<file path="src/rtl/noise_gen_pkg.sv">
// Shared types and constants for the Gaussian noise generator.
// Holds the FSM states, SIGNAL_TYPE codes, sample-rate constants and per-channel seed/increment helpers.
package noise_gen_pkg;

  typedef enum logic [1:0] {
    ST_IDLE  = 2'd0,
    ST_RUN   = 2'd1,
    ST_DRAIN = 2'd2
  } state_t;

  localparam logic [1:0] SIG_TYPE_OFF   = 2'd0;
  localparam logic [1:0] SIG_TYPE_LFM   = 2'd1;
  localparam logic [1:0] SIG_TYPE_PHASE = 2'd2;
  localparam logic [1:0] SIG_TYPE_NOISE = 2'd3;

  localparam int SAMP_FREQ_VALUE_DEF = 1625;
  localparam int SAMP_FREQ_SHIFT_DEF = 3;

  // Channel ch starts at 2^(n_ch-1-ch) - 1, so channel 0 gets the largest seed.
  function automatic logic [63:0] default_seed(input int ch, input int n_ch);
    return (64'd1 << (n_ch - ch - 32'sd1)) - 64'd1;
  endfunction

  function automatic logic [63:0] chan_inc(input int ch);
    return 64'(32'sd2 * ch + 32'sd1);
  endfunction

endpackage

</file>
<file path="src/rtl/lcg_channel.sv">
// One linear congruential channel: z <= z*(2^L_SHIFT - 1) + INC, modulo 2^LCG_W.
// The top RND_W bits of the current state are exposed as the channel output.
module lcg_channel
  import noise_gen_pkg::*;
#(
  parameter int               LCG_W   = 36,
  parameter int               RND_W   = 12,
  parameter int               L_SHIFT = 5,
  parameter logic [LCG_W-1:0] INC     = {{(LCG_W-1){1'b0}}, 1'b1}
) (
  input  logic             CLK,
  input  logic             RESET,
  input  logic             load,
  input  logic [LCG_W-1:0] seed,
  input  logic             step,
  output logic [RND_W-1:0] rnd
);

  logic [LCG_W-1:0] z;

  // State update; the multiply by 2^L_SHIFT-1 is a shift and a subtract.
  always_ff @(posedge CLK) begin
    if (RESET) begin
      z <= {LCG_W{1'b0}};
    end else if (load) begin
      z <= seed;
    end else if (step) begin
      z <= (z << L_SHIFT) - z + INC;
    end else begin
      z <= z;
    end
  end

  assign rnd = z[LCG_W-1 -: RND_W];

endmodule

</file>
<file path="src/rtl/gauss_noise_gen.sv">
// N_CH parallel LCG channels whose top bits are summed into an approximately Gaussian sample.
// Packet control: accept in IDLE, RUN for num samples (or until ABORT), one DRAIN cycle, back to IDLE.
module gauss_noise_gen
  import noise_gen_pkg::*;
#(
  parameter int         N_CH              = 12,
  parameter int         LCG_W             = 36,
  parameter int         RND_W             = 12,
  parameter int         L_SHIFT           = 5,
  parameter int         T_W               = 10,
  parameter int         SAMP_FREQ_VALUE   = SAMP_FREQ_VALUE_DEF,
  parameter int         SAMP_FREQ_SHIFT   = SAMP_FREQ_SHIFT_DEF,
  parameter int         CNT_W             = 32,
  parameter logic [1:0] NOISE_SIGNAL_TYPE = SIG_TYPE_NOISE,
  localparam int        SUM_W             = RND_W + $clog2(N_CH)
) (
  input  logic                  CLK,
  input  logic                  RESET,
  input  logic [1:0]            SIGNAL_TYPE,
  input  logic [T_W-1:0]        T_IMPULSE,
  input  logic [LCG_W-1:0]      SEED_IN,
  input  logic                  SIGN_START_GEN,
  input  logic                  OUT_REG_READY,
  input  logic                  ABORT,
  output logic                  SIGN_START_CALC,
  output logic                  SIGN_STOP_CALC,
  output logic                  SUM_START,
  output logic                  SUM_STOP,
  output logic [N_CH*RND_W-1:0] RND_BUS,
  output logic                  RND_VALID,
  output logic [SUM_W-1:0]      NOISE_SUM,
  output logic                  NOISE_VALID,
  output logic                  BUSY
);

  state_t                  state, state_next;
  logic                    accept, do_step, do_clear, stop_next;
  logic [CNT_W-1:0]        cnt, num, num_calc;
  logic [N_CH*RND_W-1:0]   rnd_all, rnd_bus;
  logic                    rnd_valid, noise_valid, start_pulse, stop_pulse;
  logic [SUM_W-1:0]        sum, noise_sum;

  assign num_calc = (CNT_W'(T_IMPULSE) * CNT_W'(SAMP_FREQ_VALUE)) << SAMP_FREQ_SHIFT;

  for (genvar i = 0; i < N_CH; i++) begin : g_ch
    logic [LCG_W-1:0] seed;
    // A load with a zero seed doubles as the channel clear in DRAIN/abort.
    assign seed = accept ? (LCG_W'(default_seed(i, N_CH)) ^ SEED_IN) : {LCG_W{1'b0}};

    lcg_channel #(
      .LCG_W  (LCG_W),
      .RND_W  (RND_W),
      .L_SHIFT(L_SHIFT),
      .INC    (LCG_W'(chan_inc(i)))
    ) u_lcg (
      .CLK  (CLK),
      .RESET(RESET),
      .load (accept | do_clear),
      .seed (seed),
      .step (do_step),
      .rnd  (rnd_all[i*RND_W +: RND_W])
    );
  end

  // State register.
  always_ff @(posedge CLK) begin
    if (RESET) begin
      state <= ST_IDLE;
    end else begin
      state <= state_next;
    end
  end

  // Next state and datapath strobes; RUN stays one extra cycle after the last sample so STOP shows with it.
  always_comb begin
    state_next = state;
    accept     = 1'b0;
    do_step    = 1'b0;
    do_clear   = 1'b0;
    stop_next  = 1'b0;
    case (state)
      ST_IDLE: begin
        if (SIGN_START_GEN && OUT_REG_READY && (SIGNAL_TYPE == NOISE_SIGNAL_TYPE)) begin
          accept = 1'b1;
          if (num_calc == {CNT_W{1'b0}}) begin
            stop_next  = 1'b1;
            state_next = ST_DRAIN;
          end else begin
            state_next = ST_RUN;
          end
        end else begin
          state_next = ST_IDLE;
        end
      end
      ST_RUN: begin
        if (ABORT) begin
          do_clear   = 1'b1;
          stop_next  = (cnt != num);
          state_next = ST_DRAIN;
        end else if (cnt == num) begin
          do_clear   = 1'b1;
          state_next = ST_DRAIN;
        end else begin
          do_step   = 1'b1;
          stop_next = (cnt == num - CNT_W'(1'b1));
        end
      end
      ST_DRAIN: begin
        do_clear   = 1'b1;
        state_next = ST_IDLE;
      end
      default: begin
        state_next = ST_IDLE;
      end
    endcase
  end

  // Adder tree over the registered channel slices.
  always_comb begin
    sum = {SUM_W{1'b0}};
    for (int i = 0; i < N_CH; i++) begin
      sum = sum + SUM_W'(rnd_bus[i*RND_W +: RND_W]);
    end
  end

  // Counters, pulses, sample register and sum stage.
  always_ff @(posedge CLK) begin
    if (RESET) begin
      cnt         <= {CNT_W{1'b0}};
      num         <= {CNT_W{1'b0}};
      start_pulse <= 1'b0;
      stop_pulse  <= 1'b0;
      rnd_bus     <= {(N_CH*RND_W){1'b0}};
      rnd_valid   <= 1'b0;
      noise_sum   <= {SUM_W{1'b0}};
      noise_valid <= 1'b0;
    end else begin
      start_pulse <= accept;
      stop_pulse  <= stop_next;
      if (accept) begin
        num <= num_calc;
        cnt <= {CNT_W{1'b0}};
      end else if (do_step) begin
        cnt <= cnt + CNT_W'(1'b1);
      end else begin
        cnt <= cnt;
      end
      if (do_step) begin
        rnd_bus   <= rnd_all;
        rnd_valid <= 1'b1;
      end else begin
        rnd_bus   <= {(N_CH*RND_W){1'b0}};
        rnd_valid <= 1'b0;
      end
      noise_sum   <= sum;
      noise_valid <= rnd_valid;
    end
  end

  assign SIGN_START_CALC = start_pulse;
  assign SUM_START       = start_pulse;
  assign SIGN_STOP_CALC  = stop_pulse;
  assign SUM_STOP        = stop_pulse;
  assign RND_BUS         = rnd_bus;
  assign RND_VALID       = rnd_valid;
  assign NOISE_SUM       = noise_sum;
  assign NOISE_VALID     = noise_valid;
  assign BUSY            = (state != ST_IDLE);

endmodule

</file>
<file path="config.mk">
export PLATFORM = ihp-sg13g2
export DESIGN_NAME = gauss_noise_gen
export DESIGN_NICKNAME = d
export VERILOG_FILES = /design/src/rtl/noise_gen_pkg.sv /design/src/rtl/lcg_channel.sv /design/src/rtl/gauss_noise_gen.sv
export SDC_FILE = /design/constraint.sdc
export NUM_CORES = 2
export LEC_CHECK = 0
export BUFFER_PORTS_ARGS = -buffer_cell sg13g2_buf_2
export CORE_MARGIN = 25
export CORE_UTILIZATION = 46
export CTS_CLUSTER_SIZE = 5
export DETAILED_ROUTE_END_ITERATION = 12
export PLACE_DENSITY = 0.61
export RECOVER_POWER = 50
export SYNTH_ARGS = -nofsm -noshare
export SYNTH_HDL_FRONTEND = slang
export SYNTH_SLANG_ARGS = --single-unit
</file>
<file path="constraint.sdc">
create_clock -name CLK -period 3.4 [get_ports CLK]
set_input_delay 0.17 -clock CLK [delete_from_list [all_inputs] [get_ports CLK]]
set_output_delay 0.17 -clock CLK [all_outputs]
set_load 0.1 [all_outputs]
</file>
# Word-level counts from Yosys, hierarchy flattened
# Index checks and enable logic that the tools add are counted.
totals:
  reg_bits: 651
  output_inout_bits: 167
  word_cells: 142
classes:
  add_sub_neg: 37
  multipliers: 1
  n_eq_ne: 7
  mux: 55
  n_bitwise: 13
  reduce_logical: 8
op_table:
  columns: ["operator", "n"]
  rows:
  - ["36-bit 2-to-1 mux", 36]
  - ["36-bit subtractor", 12]
  - ["36-bit by 4-bit adder with 36-bit output, second input constant", 4]
  - ["36-bit by 5-bit adder with 36-bit output, second input constant", 4]
  - ["16-bit by 12-bit adder with 16-bit output", 7]
  - ["36-bit by 3-bit adder with 36-bit output, second input constant", 2]
  - ["36-bit by 1-bit adder with 36-bit output, second input constant", 1]
  - ["36-bit by 2-bit adder with 36-bit output, second input constant", 1]
  - ["32-bit by 1-bit adder with 32-bit output, second input constant", 1]
  - ["32-bit by 24-bit equality test with 1-bit output", 1]
  - ["32-bit equality test", 1]
  - ["32-bit logical NOT", 1]
  - ["32-bit by 24-bit inequality test with 1-bit output", 1]
  - ["24-bit by 1-bit subtractor with 25-bit output, second input constant", 1]
  - ["10-bit by 11-bit multiplier with 21-bit output, second input constant", 1]
  - ["15-bit by 12-bit adder with 16-bit output", 1]
  - ["14-bit by 12-bit adder with 15-bit output", 1]
  - ["13-bit by 12-bit adder with 14-bit output", 1]
  - ["12-bit by 12-bit adder with 13-bit output", 1]
  - ["1-bit 2-to-1 mux", 12]
  - ["11-bit NOT", 1]
  - ["10-bit NOT", 1]
  - ["9-bit NOT", 1]
  - ["2-bit 2-to-1 mux", 4]
  - ["18 further kinds", 24]

# Depth between registers and ports, before layout
logic_depth:
  depth_word: 11
  depth_mapped: 27
  depth_no_buf: 20

# Hierarchy
# From an unflattened synthesis, not the netlist that was laid out.
hier_totals:
  hier_cells: 9381
  hier_area_um2: 117563.3
by_module_without_submodules:
  columns: ["mod", "n_inst", "cells_each", "area_per_inst_um2", "seq_area_each_um2"]
  rows:
  - ["gauss_noise_gen", 1, 2277, 31526.6, 10728.5]
  - ["lcg_channel at g_ch[2].u_lcg", 1, 647, 7821.7, 1763.6]
  - ["lcg_channel at g_ch[8].u_lcg", 1, 617, 7660.2, 1763.6]
  - ["lcg_channel at g_ch[4].u_lcg", 1, 633, 7594.9, 1763.6]
  - ["lcg_channel at g_ch[10].u_lcg", 1, 617, 7451.6, 1763.6]
  - ["lcg_channel at g_ch[6].u_lcg", 1, 634, 7377.0, 1763.6]
  - ["lcg_channel at g_ch[0].u_lcg", 1, 594, 7299.3, 1763.6]
  - ["lcg_channel at g_ch[3].u_lcg", 1, 607, 7272.0, 1763.6]
  - ["lcg_channel at g_ch[11].u_lcg", 1, 571, 7050.6, 1763.6]
  - ["lcg_channel at g_ch[7].u_lcg", 1, 566, 6872.7, 1763.6]
  - ["lcg_channel at g_ch[5].u_lcg", 1, 558, 6756.6, 1763.6]
  - ["lcg_channel at g_ch[9].u_lcg", 1, 540, 6515.4, 1763.6]
  - ["lcg_channel at g_ch[1].u_lcg", 1, 520, 6364.8, 1763.6]

# Least setup slack after synthesis
# OpenSTA, ideal clock, no wires.
synth_timing:
  path_type: "reg2reg"
  start: "register rnd_bus[49], in the netlist RND_BUS[49]"
  end: "register noise_sum[13], in the netlist NOISE_SUM[13]"
  arrival_ps: 3318
  t_required_ps: 3270
  path_slack_ps: -47
  path_stages_with_launch: 27
  n_path_buf: 6
  path_cell_list: "dfrbpq_1 > or2_1 > buf_1 > and4_1 > buf_1 > or3_1 > nand4_1 > a21oi_1 > nand3b_1 > buf_1 > mux2_1 > nor2_1 > a21oi_1 > o21ai_1 > a21oi_1 > nor3_1 > o21ai_1 > buf_4 > a221oi_1 > buf_2 > nor3_1 > or4_1 > or4_1 > a21o_1 > buf_4 > and4_1 > nor3_1"
synth_between:
  elab_chain_len: 8
synth_rtl:
  columns: ["item", "line_no", "source"]
  rows:
  - ["from (decl)", "gauss_noise_gen.sv:39", "logic [N_CH*RND_W-1:0] rnd_all, rnd_bus;"]
  - ["from (signal assigned)", "gauss_noise_gen.sv:133", "rnd_bus <= {(N_CH*RND_W){1'b0}};"]
  - ["from (signal assigned)", "gauss_noise_gen.sv:149", "rnd_bus <= rnd_all;"]
  - ["from (signal assigned)", "gauss_noise_gen.sv:152", "rnd_bus <= {(N_CH*RND_W){1'b0}};"]
  - ["15-bit by 12-bit adder with 16-bit output", "gauss_noise_gen.sv:122", "sum = sum + SUM_W'(rnd_bus[i*RND_W +: RND_W]);"]
  - ["16-bit by 12-bit adder with 16-bit output (7 in series)", "gauss_noise_gen.sv:122", null]
  - ["to (signal assigned)", "gauss_noise_gen.sv:135", "noise_sum <= {SUM_W{1'b0}};"]
  - ["to (signal assigned)", "gauss_noise_gen.sv:155", "noise_sum <= sum;"]
  - ["to (decl)", "gauss_noise_gen.sv:41", "logic [SUM_W-1:0] sum, noise_sum;"]
# Every way passes these cells.
# A chain may end at the register's enable or synchronous reset.

# Worst setup path in the final report
layout_timing:
  start: "register g_ch[9].u_lcg.z[3]"
  end: "register g_ch[9].u_lcg.z[35]"
layout_between:
  elab_chain_len: 4
layout_rtl:
  columns: ["item", "line_no", "source"]
  rows:
  - ["from (decl)", "lcg_channel.sv:19", "logic [LCG_W-1:0] z;"]
  - ["from (signal assigned)", "lcg_channel.sv:24", "z <= {LCG_W{1'b0}};"]
  - ["from (signal assigned)", "lcg_channel.sv:28", "z <= (z << L_SHIFT) - z + INC;"]
  - ["from (signal assigned)", "lcg_channel.sv:30", "z <= z;"]
  - ["36-bit subtractor", "lcg_channel.sv:28", null]
  - ["36-bit by 5-bit adder with 36-bit output", "lcg_channel.sv:28", null]
  - ["36-bit 2-to-1 mux", "lcg_channel.sv:27", "end else if (step) begin"]
  - ["36-bit 2-to-1 mux", "lcg_channel.sv:25", "end else if (load) begin"]
# Every way passes these cells. The select of a mux whose other input is x is not followed.

==> flow_summary.toml <==
[sta]
slew_headroom = 0.678
hold_ws_ps = 88.2
fin_tns_setup_ps = 0
finalCriticalPeriod_ps = 3320
finalSetupViolCount = 0
drv_fanout = 1
worst_pin_slew_ps = 807
finClkSkew_ps = 12.6
maxSlewViolCount = 0
fmax_mhz = 302
rsz0062_at_grt = "yes"
finalHoldViolations = 0
fin_crit_sh = 0.975
setup_ws_ps = 83.6

[worst_setup_path]
critPathArrivalTime_ps = 3570
crit_type = "flip-flop to flip-flop"
slowest_delay_ps = 240
endpoint_kind = "flip-flop"
required_ps = 3660
critical-path-slowest-cell = "or4_1"
cp_common_cell = "o21ai_1"
critPathLaunchType = "flip-flop"
cp_cell_sequence = "o21ai_1, a21oi_2, o21ai_1, a21oi_1, a221oi_1, buf_2, a221oi_1, or4_1, nand4_1, buf_2, a221oi_1, o21ai_1, o21ai_1, or3_1, a221oi_1, buf_2, nor2_1, o21ai_1, nand4_1, o21ai_1, xnor2_1, o21ai_1, a221oi_1"
crit_path_max_fanout = 6

[pwr]
swShare = 0.250
power.leakage_nw = 6590
internal-power_mw = 21.1
power_frac_comb = 0.216
seqPwrFrac = 0.395
power_frac_clock = 0.389
netSwitchingPower_mw = 7.02
ir_drop_mv = 11.7
power_density_nw_per_um2 = 257

[placement]
place_inst = 7964
port_buffers = 219
place.gp.congestion = 0.550
place_ws_ps = -110
placed_area_um2 = 99800
hpwlAfterDp_um = 184000

[clocking]
path_clk_slew_ps = 20
htreeDepth = 5
max-clock-path-buffers = 4
clk_latency_ps = 410
clock-root-buffer = "buf_16"
cts_tree = "done"
numClockSinks = 646
cts_buffers = 179

[drt]
vias = 51200
wl_per_cell_um = 27.8
drc = 0
drtPass1Iterations = 5
final_antenna_net_count = 0
dr.first_iter.drc_count = 3033
post_drt_via_cell_ratio = 6.18
metal2_length_um = 116000
wl_metal4_um = 9970
wl_metal3_um = 105000
wl_um = 230000

[floorplanning]
initial_core_util = 0.464
taps = 0
rows = 120
die_area_um2 = 256000
fp.dieW_um = 506
die_y_um = 506
io_pins = 220
core_um2 = 207000

[grt]
grt_max_degree = 17
grt_pass1_wl_um = 342000
grt_pass1_vias = 48800
grt_remaining_overflow = 0
track_usage = 0.111
antenna_found_initial = 2

[finish]
antenna_cells = 0
fin_nets = 8335
syn_to_final_growth_pct = 14.1
final_cells = 8289
design_area_um2 = 109000
drive_above_1_share = 0.0493

[logic_synthesis]
ys_types = 38
syn_inst = 7433
synthesis.area_um2 = 95800
synth-seq-area-share = 0.330
ys_seq_elements = 646
synth_ff_type = "dfrbpq_1"
synth_largest_area_cell = "dfrbpq_1"
yosysMostFrequentCell = "nor2_1"
synth_top_area_share = 0.330
syn_avg_cell_area_um2 = 12.9
synth_common_cells = "908 x nor2_1, 828 x o21ai_1, 764 x buf_1"
ys_warn_count = 1
synthTopCellsByArea = "dfrbpq_1 33%, xnor2_1 11%, o21ai_1 7.8%, nor2_1 6.9%, a21oi_1 6.7%"

[run]
max-cap-violations = 0

[worst_hold_path]
hp-class = "input pin to flip-flop"

[run_status]
violations = "max-fanout violations"
status = "finished with violations"
[stage by stage]
step                      utilization  power [mW]
after floorplan                     -        15.8
after global placement          0.483        16.8
after detailed placement        0.483        16.9
after CTS                       0.523        27.8
after global routing            0.529        29.2
final                           0.529        28.1
[layer usage]
| layer | vias up | part of all wire | global-route usage |
|---|---|---|---|
| Metal1 | 26100 | - | - |
| Metal2 | 23600 | 0.50 | 0.264 |
| Metal3 | 1438 | 0.45 | 0.185 |
| Metal4 | 15 | 0.043 | 0.00267 |
| Metal5 | - | 0.00057 | 0 |
[registers in the layout, indices dropped and copies added, names as in the netlist]
register and flops:
RND_BUS 144, NOISE_VALID 1, cnt 32, SIGN_STOP_CALC 1
state 2, num 21, g_ch.u_lcg.z 427, NOISE_SUM 16
SIGN_START_CALC 1, RND_VALID 1
[kinds of logic after synthesis]
kind of cell,count (synthesis),share of synthesized area
AOI/OAI and AO/OA,1902,0.196
xor gates and xnor gates,926,0.140
buffers and inverters,1216,0.0903
DFF,646,0.330
muxes,17,0.00343
other,1,0.0000757
and+or+nand+nor,2725,0.240
[cell usage in the layout, fill, tap and decap left out, drive strengths merged]
cell type    count
a221oi         161
mux4             1
nor3           253
nor2b          232
mux2            16
a21oi          710
nand4           50
and4            10
xor2           203
and3            26
a22oi           74
xnor2          723
dlygate4sd3      5
inv            326
and2           136
tiehi          646
or4              9
nor4            80
dfrbpq         646
or3             18
nand3b          44
or2             52
a21o           129
nand3          121
nor2           914
o21ai          828
nand2          530
nand2b         250
buf           1096
[final timing paths]
check,start,to,slack [ps],cells past startpoint
worst max-delay path,g_ch[9].u_lcg.z[3],g_ch[9].u_lcg.z[35],80,23
worst min-delay path,SEED_IN[9],g_ch[0].u_lcg.z[9],90,4
worst max register to register,g_ch[9].u_lcg.z[3],g_ch[9].u_lcg.z[35],80,23
worst min register to register,RND_VALID,NOISE_VALID,270,1
[cell type report]
class / instances / area [um^2]
Clock buffer: 187 / 8270
Inverter: 325 / 1770
Multi-Input combinational cell: 5570 / 55900
Timing Repair Buffer: 914 / 6960
Tie cell: 646 / 4690
Clock inverter: 1 / 5.44
Fill cell: 12200 / 97300
Sequential cell: 646 / 31700
[power groups by stage]
stage,registers (mW),clock network [mW],logic (mW)
5_1_grt,11.1,11.4,6.69
3_3_place_gp,11.2,0,5.62
3_5_place_dp,11.2,0,5.70
4_1_cts,11.1,11.0,5.75
2_1_floorplan,10.9,0,4.95
6_report,11.1,10.9,6.06
[critical path: cells and delay by family (launching register included)]
kind,cells,cell delay [ps]
AND/OR/NAND/NOR,5,680
AO/OA/AOI/OAI,14,1830
buffers and inverters,3,360
XOR/XNOR,1,120
flip-flops,1,180
[repair_timing]
| action | 4_1_cts | 5_1_grt |
|---|---|---|
| gates resized for setup | 0 | 89 |
| hold buffers | 5 | 0 |
| setup endpoints to repair | 6 | 63 |
| endpoints found under the hold margin | 8 | 0 |
| setup buffers | 4 | 129 |
| pin swaps | 3 | 139 |
No activity file was read; power rests on OpenSTA's default activity.
